[src/rtl/nes_controller_emulator.sv]
// Responder side of the NES pad serial link. It emulates a 4021 shift register and presents
// 8 active-low button bits on nes_data, clocked by the initiator's latch/clk pins.
//
// state | meaning
// IDLE  | waiting for latch rise, line parked high
// LOAD  | latch high, live parallel load of A, counting latch width
// SHIFT | shifting B..Right out on synchronized clk rises
// TAIL  | all 8 bits presented, extra clocks read TAIL_LEVEL
module nes_controller_emulator #(
    parameter int   SYNC_STAGES   = 2,
    parameter int   MIN_LATCH_CYC = 64,
    parameter int   TIMEOUT_CYC   = 4096,
    parameter logic TAIL_LEVEL    = 1'b0
) (
    input  logic        clk,
    input  logic        reset,
    input  logic [7:0]  buttons,
    input  logic        nes_latch,
    input  logic        nes_clk,
    output logic        nes_data,
    output logic        frame_done,
    output logic        latch_glitch,
    output logic        frame_abort,
    output logic [15:0] frame_cnt,
    output logic        busy
);
    localparam int LCW = $clog2(MIN_LATCH_CYC + 1);
    localparam int WCW = $clog2(TIMEOUT_CYC + 1);
    localparam logic [LCW-1:0] MIN_L     = LCW'(MIN_LATCH_CYC);
    localparam logic [WCW-1:0] TIMEOUT_W = WCW'(TIMEOUT_CYC);

    typedef enum logic [1:0] {ST_IDLE, ST_LOAD, ST_SHIFT, ST_TAIL} state_t;

    // Reset asserts asynchronously but releases on a clock edge.
    logic [1:0] rst_sync_q, rst_sync_d;
    logic       rst;
    assign rst_sync_d = {rst_sync_q[0], 1'b0};
    assign rst        = rst_sync_q[1];

    always_ff @(posedge clk or posedge reset) begin
        if (reset) rst_sync_q <= 2'b11;
        else       rst_sync_q <= rst_sync_d;
    end

    logic [SYNC_STAGES-1:0] latch_sync_q, latch_sync_d, clk_sync_q, clk_sync_d;
    logic latch_prev_q, latch_prev_d, clk_prev_q, clk_prev_d;
    logic latch_rise, latch_fall, clk_rise;

    assign latch_sync_d = {latch_sync_q[SYNC_STAGES-2:0], nes_latch};
    assign clk_sync_d   = {clk_sync_q[SYNC_STAGES-2:0], nes_clk};
    assign latch_prev_d = latch_sync_q[SYNC_STAGES-1];
    assign clk_prev_d   = clk_sync_q[SYNC_STAGES-1];
    assign latch_rise   =  latch_sync_q[SYNC_STAGES-1] & ~latch_prev_q;
    assign latch_fall   = ~latch_sync_q[SYNC_STAGES-1] &  latch_prev_q;
    assign clk_rise     =  clk_sync_q[SYNC_STAGES-1]   & ~clk_prev_q;

    state_t          state_q, state_d;
    logic [LCW-1:0]  latch_cnt_q, latch_cnt_d;
    logic [WCW-1:0]  wait_cnt_q, wait_cnt_d;
    logic [2:0]      bit_cnt_q, bit_cnt_d, shift_idx;
    logic [7:0]      snapshot_q, snapshot_d;
    logic [15:0]     frame_cnt_q, frame_cnt_d;
    logic            nes_data_q, nes_data_d;
    logic            frame_done_q, frame_done_d;
    logic            glitch_q, glitch_d;
    logic            abort_q, abort_d;
    logic            busy_q, busy_d;

    assign shift_idx = 3'd6 - bit_cnt_q;

    always_comb begin
        state_d      = state_q;
        latch_cnt_d  = latch_cnt_q;
        wait_cnt_d   = wait_cnt_q;
        bit_cnt_d    = bit_cnt_q;
        snapshot_d   = snapshot_q;
        frame_cnt_d  = frame_cnt_q;
        nes_data_d   = nes_data_q;
        frame_done_d = 1'b0;
        glitch_d     = 1'b0;
        abort_d      = 1'b0;
        case (state_q)
            ST_IDLE: begin
                nes_data_d = 1'b1;
                if (latch_rise) begin
                    state_d     = ST_LOAD;
                    latch_cnt_d = LCW'(1);
                    nes_data_d  = ~buttons[7];
                end
            end
            ST_LOAD: begin
                nes_data_d = ~buttons[7];
                if (latch_fall) begin
                    if (latch_cnt_q >= MIN_L) begin
                        snapshot_d = buttons;
                        bit_cnt_d  = 3'd0;
                        wait_cnt_d = '0;
                        state_d    = ST_SHIFT;
                    end else begin
                        glitch_d   = 1'b1;
                        nes_data_d = 1'b1;
                        state_d    = ST_IDLE;
                    end
                end else if (latch_cnt_q != MIN_L) begin
                    latch_cnt_d = latch_cnt_q + LCW'(1);
                end
            end
            ST_SHIFT: begin
                // Latch restart has priority over a coincident clock edge.
                if (latch_rise) begin
                    abort_d     = 1'b1;
                    state_d     = ST_LOAD;
                    latch_cnt_d = LCW'(1);
                    nes_data_d  = ~buttons[7];
                end else if (clk_rise) begin
                    bit_cnt_d  = bit_cnt_q + 3'd1;
                    nes_data_d = ~snapshot_q[shift_idx];
                    wait_cnt_d = '0;
                    if (bit_cnt_q == 3'd6) begin
                        frame_done_d = 1'b1;
                        frame_cnt_d  = frame_cnt_q + 16'd1;
                        state_d      = ST_TAIL;
                    end
                end else if (wait_cnt_q == TIMEOUT_W) begin
                    abort_d    = 1'b1;
                    nes_data_d = 1'b1;
                    state_d    = ST_IDLE;
                end else begin
                    wait_cnt_d = wait_cnt_q + WCW'(1);
                end
            end
            default: begin
                // Right stays on the line until the initiator clocks past it.
                if (latch_rise) begin
                    state_d     = ST_LOAD;
                    latch_cnt_d = LCW'(1);
                    nes_data_d  = ~buttons[7];
                end else if (clk_rise) begin
                    nes_data_d = TAIL_LEVEL;
                end
            end
        endcase
        busy_d = (state_d == ST_LOAD) || (state_d == ST_SHIFT);
    end

    always_ff @(posedge clk or posedge rst) begin
        if (rst) begin
            latch_sync_q <= '0;
            clk_sync_q   <= '0;
            latch_prev_q <= 1'b0;
            clk_prev_q   <= 1'b0;
            state_q      <= ST_IDLE;
            latch_cnt_q  <= '0;
            wait_cnt_q   <= '0;
            bit_cnt_q    <= 3'd0;
            snapshot_q   <= 8'd0;
            frame_cnt_q  <= 16'd0;
            nes_data_q   <= 1'b1;
            frame_done_q <= 1'b0;
            glitch_q     <= 1'b0;
            abort_q      <= 1'b0;
            busy_q       <= 1'b0;
        end else begin
            latch_sync_q <= latch_sync_d;
            clk_sync_q   <= clk_sync_d;
            latch_prev_q <= latch_prev_d;
            clk_prev_q   <= clk_prev_d;
            state_q      <= state_d;
            latch_cnt_q  <= latch_cnt_d;
            wait_cnt_q   <= wait_cnt_d;
            bit_cnt_q    <= bit_cnt_d;
            snapshot_q   <= snapshot_d;
            frame_cnt_q  <= frame_cnt_d;
            nes_data_q   <= nes_data_d;
            frame_done_q <= frame_done_d;
            glitch_q     <= glitch_d;
            abort_q      <= abort_d;
            busy_q       <= busy_d;
        end
    end

    assign nes_data     = nes_data_q;
    assign frame_done   = frame_done_q;
    assign latch_glitch = glitch_q;
    assign frame_abort  = abort_q;
    assign frame_cnt    = frame_cnt_q;
    assign busy         = busy_q;
endmodule

[config.mk]
export PLATFORM = asap7
export DESIGN_NAME = nes_controller_emulator
export DESIGN_NICKNAME = d
export VERILOG_FILES = /design/src/rtl/nes_controller_emulator.sv
export SDC_FILE = /design/constraint.sdc
export NUM_CORES = 1
export LEC_CHECK = 0
export BUFFER_PORTS_ARGS = -buffer_cell BUFx2_ASAP7_75t_R
export CAP_MARGIN = 20
export CORE_ASPECT_RATIO = 0.75
export CORE_UTILIZATION = 50
export CORNER = WC
export DETAILED_ROUTE_END_ITERATION = 12
export GPL_TIMING_DRIVEN = 0
export PLACE_DENSITY_LB_ADDON = 0.3
export SLEW_MARGIN = 10
export SYNTH_ARGS = -nofsm -noshare
export SYNTH_HDL_FRONTEND = slang
export SYNTH_SLANG_ARGS = --single-unit
[constraint.sdc]
# times in ps, capacitances in fF
create_clock -name clk -period 670 [get_ports clk]
set_clock_uncertainty 15 [all_clocks]
set_input_delay 67 -clock clk [delete_from_list [all_inputs] [get_ports clk]]
set_output_delay 67 -clock clk [all_outputs]
set_load 1 [all_outputs]
# Word level (Yosys, flattened, before mapping)

Index checks and enable logic that the tools add are counted.

Output and inout port bits: 21
Word-level logic and storage cells: 103
Flip-flop bits (word level): 62
Input port bits: 12

Add/subtract/negate cells: 5
Mux-type cells: 45
Equality and inequality tests: 15
Bitwise gates (word level): 9
Reductions and logical operators: 11
$lt $le $gt $ge: 2

Operators with widths:

| cell                                                                          | count |
|---|---|
| 13-bit 2-to-1 mux                                                             | 5 |
| 7-bit 2-to-1 mux                                                              | 4 |
| 13-bit case mux with 2 select lines                                           | 1 |
| 1-bit 2-to-1 mux                                                              | 20 |
| 16-bit by 1-bit adder with 16-bit output (second input constant)              | 1 |
| 2-bit 2-to-1 mux                                                              | 7 |
| 13-bit by 1-bit adder with 13-bit output (second input constant)              | 1 |
| 13-bit == test (second input constant)                                        | 1 |
| 3-bit 2-to-1 mux                                                              | 4 |
| 2-bit != test (second input constant)                                         | 6 |
| 5-bit AND reduction                                                           | 2 |
| 7-bit by 1-bit adder with 7-bit output (second input constant)                | 1 |
| 7-bit greater-or-equal comparator (second input constant)                     | 1 |
| 7-bit != test (second input constant)                                         | 1 |
| 1-bit inverter                                                                | 6 |
| 3-bit case mux with 2 select lines                                            | 1 |
| 3-bit AND reduction                                                           | 2 |
| 5-bit nonzero test                                                            | 1 |
| 2-bit by 1-bit == test with 1-bit output (second input constant)              | 2 |
| 2-bit == test (second input constant)                                         | 2 |
| 3-bit by 4-bit less-than comparator with 1-bit output (second input constant) | 1 |
| 4-bit != test (second input constant)                                         | 1 |
| 2-bit case mux with 2 select lines                                            | 1 |
| 4-bit AND reduction                                                           | 1 |
| 11 further kinds                                                              | 14 |

# Longest topological paths before layout

Gate-level depths: netlist (run 1).

Depth after elaboration: 7
Mapped depth: 8
Depth with buffers taken out: 5

# Worst setup path before layout (run 1)

Ideal clock, no wire load.

Path type: register -> register
From: register wait_cnt_q[0]
To: register wait_cnt_q[9]
Setup slack: 201.6 ps
Path buffers: 1
Arrival: 441.5 ps
Setup time: 11.9 ps
Required time: 643.1 ps
Period minus slack after synthesis: 468.4 ps
Cell stages (with the launch flop): 7
Cell sequence: DFFASRHQNx1 > OR5x2 > OR3x1 > BUFx6f > OR3x1 > OA211x2 > AO21x2

Word-level cells in the longest chain between the ends: 5
Elaborated cells on any way between the ends: 8
Classes of those cells: add/sub: 1; eq/ne: 2; mux: 4; reduce/logical: 1

Ends and longest elaborated chain:

| element                                  | line | source |
|---|---|---|
| start, declared                          | 59   | `logic [WCW-1:0] wait_cnt_q, wait_cnt_d;` |
| start signal, assigned                   | 170  | `wait_cnt_q <= wait_cnt_d;` |
| 13-bit by 1-bit adder with 13-bit output | 129  | `wait_cnt_d = wait_cnt_q + WCW'(1);` |
| 13-bit 2-to-1 mux                        | 124  | `end else if (wait_cnt_q == TIMEOUT_W) begin` |
| 13-bit 2-to-1 mux                        | 115  | `end else if (clk_rise) begin` |
| 13-bit 2-to-1 mux                        | 110  | `if (latch_rise) begin` |
| 13-bit case mux with 2 select lines      | 82   | `case (state_q)` |

Parallel ways exist; a longest one is shown, timed or not. The select of a mux whose other input is x is not followed.
A chain may end at the register's enable or synchronous reset.

# Worst setup path in the final report (run 1)

Ends and elaborated chain as after synthesis.

==> out/metrics.csv, run 1 <==
metric,value,unit
status,"complete, no violations",
fin_crit_sh,0.744,
root_buffer,BUFx4,
drive_above_1_share,0.354,
grt_pass1_vias,3075,
ys_types,39,
overflow,0,
die_h,10.6,µm
final_hold_viol_count,0,
fin_crit,499,ps
seq_area_frac_synth,0.480,
grt_setup_unrepaired,false,
tns,0,ps
fin_ws,171,ps
cts_buffers,9,
port_buffers,32,
cts_resized,0,
dieWidth,13.4,µm
grt_max_degree,12,
ys_warn_count,1,
r2r_start,wait_cnt_q[0]$_DFFE_PP0P_,
gp_congestion,0.550,
antenna_cells,0,
clk_latency,90,ps
track_usage,0.0763,
ff2ff_path_depth,6,
crit_arrival,567,ps
vias_per_cell,6.38,
wl,811,µm
cp-start-kind,flop,
required,738,ps
fmax,2010,MHz
worstHoldPathType,in -> async,
ys.flop_type,DFFASRHQNx1,
dp_slack,183,ps
clock_sinks,62,
synth_seq_cells,62,
vias,3349,
wl_per_cell,1.54,µm
clock_path_buffers,2,
drt_iter0_drc,78,
syn_inst,332,
cts_hold_buf,14,
tritoncts,done,
rr_endpoint,wait_cnt_q[9]$_DFFE_PP0P_,
setup_violations,0,
synth_area,49.0,µm²
start_util,0.513,
clkTransAtPathRegs,33,ps
power_density,2580,nW/µm²
dieArea,142,µm²
utilization,0.623,
worst-setup-path-type,reg -> reg,
drc,0,
drt_pass1_iterations,3,
peakVddDrop,792,µV
avgSynthCellArea,0.147,µm²
dp_hpwl,616,µm
maxSlewViolCount,0,
path_max_fanout,7,
nets,470,
core-area,95.4,µm²
tightestPinTransition,92.1,ps
syn_to_final_growth,21.4,%
htreeDepth,3,
ios,33,
max_slew_margin,0.712,
ant_nets,0,
p_leak,676,nW
async_reset_ff_frac,1.00,
cts_setup_buffers,0,
crit_path_end_kind,flop,
rrSetupSlack,171,ps
maxCapViolCount,0,
grt_pass1_wl,1390,µm
rows,31,
==> flip-flops by register name, summed over array words and instances, names as in the netlist <==
signal        cells
frame_abort       1
latch_sync_q      2
wait_cnt_q       13
frame_cnt        16
clk_sync_q        2
rst_sync_q        2
state_q           2
snapshot_q        8
nes_data          1
frame_done        1
bit_cnt_q         3
clk_prev_q        1
latch_prev_q      1
busy              1
latch_glitch      1
latch_cnt_q       7
==> per-stage QoR <==
step	hold slack (ps)	power [mW]	std cells	cell area (µm²)
detailed placement	44.7	0.0897	495	56.7
CTS	7.31	0.155	525	59.5
finish	11.1	0.153	525	59.5
global placement	53.3	0.0884	487	55.8
global route	4.65	0.159	525	59.5
floorplan	29.4	0.0848	393	51.6
==> power by group <==
group          internal, mW  switching, mW  leakage (nW)
Sequential           0.0582        0.00293           121
Combinational        0.0134         0.0141           525
Clock                0.0320         0.0321          29.6
==> area by class of cell <==
cell class | count | area (µm²)
multi-input combinational | 196 | 21.4
inverter | 57 | 2.54
sequential | 62 | 23.5
tie | 63 | 2.76
clock inverter | 4 | 0.335
clock buffer | 12 | 1.40
tap | 62 | 1.81
timing repair buffer | 54 | 4.29
buffer | 15 | 1.43
fill | 523 | 35.9
==> metal layers <==
layer  part of all wire  global-route usage  routed length [µm]  vias to the layer above
M1                    -                   -                   -                     1305
M3                 0.47               0.145                 383                      165
M4                 0.10              0.0297                  82                       25
M5                0.031              0.0261                  25                        0
M7                    0                   0                   0                        -
M6                    0                   0                   0                        0
M2                 0.39               0.175                 320                     1854
==> placed cells by master (no fill, tap or decap), drive strengths merged <==
cell type	netlist	layout
NOR2	11	11
AND4	12	12
AOI21	7	7
DFFASRHQN	62	62
OA31	1	1
AND2	13	13
XOR2	2	2
INV	57	61
OR2	11	11
OR4	3	3
TIELO	1	1
XNOR2	16	16
AND3	11	11
OAI21	7	7
OA21	14	14
AOI211	4	4
BUF	15	81
OR5	6	6
TIEHI	1	62
NAND2	16	16
AO32	2	2
AND5	6	6
OR3	20	20
AO211	3	3
OA211	12	12
AO31	1	1
AO22	1	1
AO21	16	16
AOI22	1	1
==> cell usage after synthesis, drive strengths merged, types with 2 or more instances <==
library cell	number	area, µm²
DFFASRHQN	62	23.5
INV	57	2.54
OR3	20	1.75
AO21	16	1.41
NAND2	16	1.40
XNOR2	16	2.58
BUF	15	1.43
OA21	14	1.43
AND2	13	1.20
AND4	12	1.25
OA211	12	1.40
AND3	11	0.962
NOR2	11	0.962
OR2	11	1.02
AOI21	7	0.816
OAI21	7	0.816
AND5	6	0.700
OR5	6	0.714
AOI211	4	0.700
AO211	3	0.700
OR4	3	0.306
AO32	2	0.233
XOR2	2	0.321
==> cell families after synthesis <==
| group | after synthesis | share of synthesized area |
|---|---|---|
| compound gates | 69 | 0.168 |
| simple gates | 109 | 0.210 |
| buf+inv | 72 | 0.0810 |
| flops | 62 | 0.480 |
| xor+xnor | 18 | 0.0593 |
| other cells | 2 | 0.00179 |
==> worst max-delay path: stages (launching register included) <==
cell         delay (ps)
DFFASRHQNx1         127
OR5x2               108
OR3x1                55
BUFx6f               35
OR3x1                57
OA211x2              54
AO21x2               40
==> worst max path at each step <==
stage,from,end,slack (ps),cells after the start
3_5_place_dp,wait_cnt_q[0]$_DFFE_PP0P_,wait_cnt_q[9]$_DFFE_PP0P_,183,6
5_1_grt,wait_cnt_q[0]$_DFFE_PP0P_,wait_cnt_q[9]$_DFFE_PP0P_,163,6
4_1_cts,wait_cnt_q[0]$_DFFE_PP0P_,wait_cnt_q[9]$_DFFE_PP0P_,176,6
2_1_floorplan,wait_cnt_q[0]$_DFFE_PP0P_,wait_cnt_q[9]$_DFFE_PP0P_,202,6
3_3_place_gp,rst_sync_q[1]$_DFF_PP1_,nes_data$_DFFE_PP1P_,109,0
6_report,wait_cnt_q[0]$_DFFE_PP0P_,wait_cnt_q[9]$_DFFE_PP0P_,171,6
No activity file was read; power rests on OpenSTA's default activity.
==> inputs of run 2 (changes only) <==
==> constraint.sdc (replaced) <==
# times in ps, capacitances in fF
create_clock -name clk -period 430 [get_ports clk]
set_clock_uncertainty 15 [all_clocks]
set_input_delay 43 -clock clk [delete_from_list [all_inputs] [get_ports clk]]
set_output_delay 43 -clock clk [all_outputs]
set_load 1 [all_outputs]
==> run 2 against run 1 <==
The flow now finishes with violations (setup timing). Fmax up 11%. Global-route usage rose by 0.94 points. Combinational power grew 74%. Hold slack better by 2.4 ps. Total power rose by 53%. Sequential share of layout area down 3.3 points. Worst setup slack lost 190 ps. Die area unchanged. Critical path depth unchanged. Register-to-register slack got worse by 190 ps. Cell count increased by 12%. Critical endpoint unchanged. Largest power group is now registers.
==> out/metrics.csv, run 2 (synthesis results as in run 1) <==
metric,value,unit,change
dpl.cell_count,494,,-0.20%
rr_endpoint,wait_cnt_q[9]$_DFFE_PP0P_,,
drt_pass1_iterations,4,,+1
clock_path_buffers,2,,unchanged
drc,0,,unchanged
violations,setup timing,,
antenna_cells,0,,unchanged
ant_nets,0,,unchanged
root_buffer,BUFx4,,
p_leak,791,nW,+17%
setup_violations,5,,+5
worst-setup-path-type,reg -> reg,,
power_density,3620,nW/µm²,+40%
final_common_cell,BUFx2,,
routed-wl-m3,459,µm,+20%
maxCapViolCount,0,,unchanged
crit_arrival,520,ps,-47 ps
fin_crit_sh,1.05,,+0.303
grt_max_degree,13,,+1
cp-start-kind,flop,,
status,"complete, but fails checks",,
wl_per_cell,1.60,µm,+3.3%
ios,33,,unchanged
wl_m2,360,µm,+13%
fin_crit,450,ps,-48.4 ps
track_usage,0.0857,,+0.00942
wl,938,µm,+16%
port_buffers,32,,unchanged
dp_hpwl,622,µm,+0.97%
ff2ff_path_depth,6,,unchanged
fin_ws,-20.3,ps,-192 ps
clkTransAtPathRegs,36,ps,+3 ps
fmax,2220,MHz,+11%
path_max_fanout,6,,-1
layout_common_cells,"BUFx2 (104), DFFASRHQNx1 (62), TIEHIx1 (62)",,
min_to,clk_sync_q[0]$_DFF_PP0_,,
peakVddDrop,1710,µV,+120%
largest_register_ffs,16,,unchanged
dp_slack,-50.4,ps,-233 ps
max_slew_margin,0.677,,-0.0350
vias_per_cell,6.32,,-0.88%
worstHoldPathType,in -> reg,,
r2r_start,wait_cnt_q[0]$_DFFE_PP0P_,,
fin_hold_ws,13.4,ps,+2.36 ps
grt_pass1_wl,1590,µm,+14%
required,500,ps,-239 ps
clk_latency,91,ps,about the same
tightestPinTransition,103,ps,+11.2 ps
die_h,10.6,µm,unchanged
drt_iter0_drc,48,,-38%
nets,533,,+13%
maxSlewViolCount,0,,unchanged
tritoncts,done,,
drive_above_1_share,0.439,,+0.0850
dieArea,142,µm²,unchanged
hp-start,nes_clk,,
gp_congestion,0.562,,+2.1%
core-area,95.4,µm²,unchanged
grt_setup_unrepaired,true,,
min_path_cells,4,,
crit_path_end_kind,flop,,
htreeDepth,3,,unchanged
clock_sinks,62,,unchanged
start_util,0.513,,unchanged
rows,31,,unchanged
instances_no_fill,588,,+12%
final_hold_viol_count,0,,unchanged
wl_m4,96,µm,+17%
overflow,0,,unchanged
grt_pass1_vias,3419,,+11%
dieWidth,13.4,µm,unchanged
syn_to_final_growth,32.4,%,
cts_buffers,9,,unchanged
vias,3718,,+11%
rrSetupSlack,-20,ps,-192 ps
## run 2: metal layers
metal / share of wire / global-route usage / vias up
M7: 0 / 0 / -
M6: 0 / 0 / 0
M5: 0.022 / 0.0234 / 0
M4: 0.10 / 0.0302 / 26
M3: 0.49 / 0.169 / 234
M2: 0.38 / 0.198 / 2027
M1: - / - / 1431
## run 2: stage by stage
step                      area, µm²  utilization  TNS [ps]  total power, mW
final                          64.8        0.680     -28.6            0.235
after global routing           64.8        0.680     -99.3            0.244
after CTS                      64.1        0.672     -55.4            0.236
after detailed placement       56.9        0.596      -585            0.140
after global placement         56.0        0.587     -1274            0.137
after floorplan                51.8            -      -144            0.132
## run 2: area by class of cell
class | instances | area (µm²)
Fill cell | 464 | 30.5
Sequential cell | 62 | 23.5
Multi-Input combinational cell | 196 | 21.8
Timing Repair Buffer | 118 | 9.24
Tie cell | 63 | 2.76
Inverter | 57 | 2.64
Tap cell | 62 | 1.81
Buffer | 14 | 1.57
Clock buffer | 9 | 0.919
Clock inverter | 7 | 0.598
## run 2: worst max-delay path, stage by stage, from the launching register on
cell and delay (ps):
DFFASRHQNx1 103, OR5x2 93, OR3x1 50, BUFx6f 32
OR3x1 57, OA211x2 53, AO21x2 40
## run 2: worst max path at each step
stage	start	endpoint	depth (start not counted)	slack, ps
floorplan	rst_sync_q[1]$_DFF_PP1_	nes_data$_DFFE_PP1P_	0	-34
global placement	rst_sync_q[1]$_DFF_PP1_	nes_data$_DFFE_PP1P_	0	-127
detailed placement	wait_cnt_q[0]$_DFFE_PP0P_	wait_cnt_q[9]$_DFFE_PP0P_	6	-50
CTS	wait_cnt_q[2]$_DFFE_PP0P_	wait_cnt_q[9]$_DFFE_PP0P_	6	-14
global route	wait_cnt_q[2]$_DFFE_PP0P_	wait_cnt_q[9]$_DFFE_PP0P_	6	-22
finish	wait_cnt_q[0]$_DFFE_PP0P_	wait_cnt_q[9]$_DFFE_PP0P_	6	-20
## run 2: what timing repair did
action | 4_1_cts | 5_1_grt
hold buffers | 26 | 0
gates cloned | 2 | 0
pin swaps | 24 | 11
endpoints found under the setup margin | 31 | 22
setup buffers | 44 | 7
gates resized for setup | 18 | 5
endpoints found under the hold margin | 13 | 0
## run 2: where the power goes
part / internal [mW] / switching (mW) / total [mW]
clock network: 0.0360 / 0.0544 / 0.0903
registers: 0.0906 / 0.00490 / 0.0957
logic: 0.0245 / 0.0238 / 0.0489
==> inputs of run 3 (changes only) <==
--- a/config.mk
+++ b/config.mk
@@ -8,7 +8,7 @@
 export BUFFER_PORTS_ARGS = -buffer_cell BUFx2_ASAP7_75t_R
 export CAP_MARGIN = 20
 export CORE_ASPECT_RATIO = 0.75
-export CORE_UTILIZATION = 50
+export CORE_UTILIZATION = 54
 export CORNER = WC
 export DETAILED_ROUTE_END_ITERATION = 12
 export GPL_TIMING_DRIVEN = 0
==> run 3 against run 2 <==
The run still ends with setup timing unresolved. First-iteration DRC count shrank 8.3%. Combinational power grew 1%. Hold slack lost 2.7 ps. Clock-buffer cell count is the same. Total power grew 2.1%. Global-route usage grew 0.17 points.
==> out/metrics.csv, run 3 (synthesis results as in run 1) <==
metric,value,unit,change
maxSlewViolCount,0,,unchanged
tightestPinTransition,111,ps,+7.53 ps
overflow,0,,unchanged
status,"complete, but fails checks",,
syn_to_final_growth,32.0,%,
htreeDepth,3,,unchanged
wl,904,µm,-3.6%
antenna_cells,0,,unchanged
ff2ff_path_depth,6,,unchanged
port_buffers,32,,unchanged
die_h,10.2,µm,-3.1%
grt_pass1_vias,3322,,-2.8%
fmax,2260,MHz,+1.7%
dieArea,133,µm²,-6.2%
drt_pass1_iterations,3,,-1
start_util,0.551,,+0.0380
hp-start,nes_clk,,
p_clk_frac,0.396,,+0.011
drive_above_1_share,0.439,,-0.000466
dieWidth,13.0,µm,-3.2%
drc,0,,unchanged
clkTransAtPathRegs,39,ps,+3 ps
gp_congestion,0.573,,+2.0%
rr_endpoint,wait_cnt_q[11]$_DFFE_PP0P_,,
maxCapViolCount,0,,unchanged
tritoncts,done,,
grt_pass1_wl,1480,µm,-6.6%
track_usage,0.0874,,+0.00169
crit_path_end_kind,flop,,
largest_register_ffs,16,,unchanged
final_hold_viol_count,0,,unchanged
worstHoldPathType,in -> reg,,
dp_hpwl,598,µm,-3.8%
r2r_start,wait_cnt_q[2]$_DFFE_PP0P_,,
worst-setup-path-type,reg -> reg,,
regArea,23.5,µm²,unchanged
ant_nets,0,,unchanged
violations,setup timing,,
final_common_cell,BUFx2,,
fin_hold_ws,10.7,ps,-2.74 ps
required,475,ps,-24 ps
pwr-share-seq,0.398,,-0.009
cp-endpoint,wait_cnt_q[11]$_DFFE_PP0P_,,
peakVddDrop,2610,µV,+53%
root_buffer,BUFx4,,
vias_per_cell,6.41,,+1.4%
power_density,3710,nW/µm²,+2.4%
cp-start-kind,flop,,
worstSetupStartpoint,wait_cnt_q[2]$_DFFE_PP0P_,,
comb_power_share,0.206,,-0.002
p_int,0.153,mW,+1.5%
rows,30,,-3.2%
p_leak,788,nW,-0.34%
tns,-27.5,ps,+1.12 ps
multiInputGateArea,21.9,µm²,+0.33%
cts_buffers,9,,unchanged
layout_common_cells,"BUFx2 (101), DFFASRHQNx1 (62), TIEHIx1 (62)",,
instances_no_fill,582,,-1.0%
path_max_fanout,4,,-2
switching_share,0.357,,+0.00338
dpl.cell_count,492,,-0.40%
max_slew_margin,0.654,,-0.0235
nets,529,,-0.75%
vias,3732,,+0.38%
switchingPower,0.0856,mW,+3.0%
fin_ws,-12.6,ps,+7.63 ps
fillers,406,,-13%
clock_path_buffers,2,,unchanged
wl_per_cell,1.55,µm,-2.6%
fin_crit_sh,1.03,,-0.0177
finalPower,0.240,mW,+2.1%
utilization,0.728,,+0.0480
grt_setup_unrepaired,true,,
setup_violations,5,,unchanged
clock_sinks,62,,unchanged
ios,33,,unchanged
grt_max_degree,14,,+1
fin_crit,443,ps,-7.63 ps
crit_arrival,488,ps,-32 ps
rrSetupSlack,-13,ps,+8 ps
core-area,88.8,µm²,-6.9%
clk_latency,92,ps,about the same
drt_iter0_drc,44,,-8.3%
## run 3: timing repair
action,CTS,global route
resized for setup,13,9
endpoints found under the hold margin,13,0
setup endpoints to repair,31,25
setup buffers,34,14
hold buffers,26,0
gates cloned,1,1
pin swaps,19,13
## run 3: per-stage QoR
stage / instance area, µm² / setup WS (ps)
2_1_floorplan: 51.8 / -34.4
6_report: 64.6 / -12.6
3_3_place_gp: 55.9 / -124
5_1_grt: 64.6 / -14.2
4_1_cts: 63.4 / -10.4
3_5_place_dp: 56.8 / -50.2
## run 3: layer usage
metal  vias up  global-route usage  wire, µm
M1        1424                   -         -
M2        2056               0.204       334
M3         227               0.171       455
M4          25              0.0292        92
M5           0              0.0253        21
M6           0                   0         0
M7           -                   0         0
## run 3: power groups by stage
| stage | Combinational (mW) | Sequential (mW) | Clock [mW] |
|---|---|---|---|
| floorplan | 0.0327 | 0.0992 | 0 |
| global placement | 0.0371 | 0.100 | 0 |
| detailed placement | 0.0415 | 0.0981 | 0 |
| CTS | 0.0469 | 0.0955 | 0.0960 |
| global route | 0.0519 | 0.0959 | 0.100 |
| finish | 0.0494 | 0.0955 | 0.0949 |
## run 3: layout make-up
type,count,share of cell area
flip-flops and latches,62,0.364
inverters,57,0.0408
repair buffers,115,0.140
well taps,60,0.0271
clock buffers,9,0.0142
multi-input cells,196,0.338
clock inverters,7,0.0111
tie cells,63,0.0426
plain buffers,13,0.0219
## run 3: worst min-delay path by stage
stage / end / slack [ps] / cells past startpoint
detailed placement: rst_sync_q[1]$_DFF_PP1_ / 34 / 2
global placement: rst_sync_q[1]$_DFF_PP1_ / 33 / 2
finish: clk_sync_q[0]$_DFF_PP0_ / 11 / 4
global route: clk_sync_q[0]$_DFF_PP0_ / 7 / 4
CTS: clk_sync_q[0]$_DFF_PP0_ / 8 / 4
floorplan: rst_sync_q[0]$_DFF_PP1_ / 5 / 1
## run 3: worst max-delay path, stage by stage, from the launching register on
cell and delay, ps:
DFFASRHQNx1 110, OR5x2 84, OR3x1 66, BUFx6f 38, OR3x1 44, AO21x1 37, AOI21x1 18
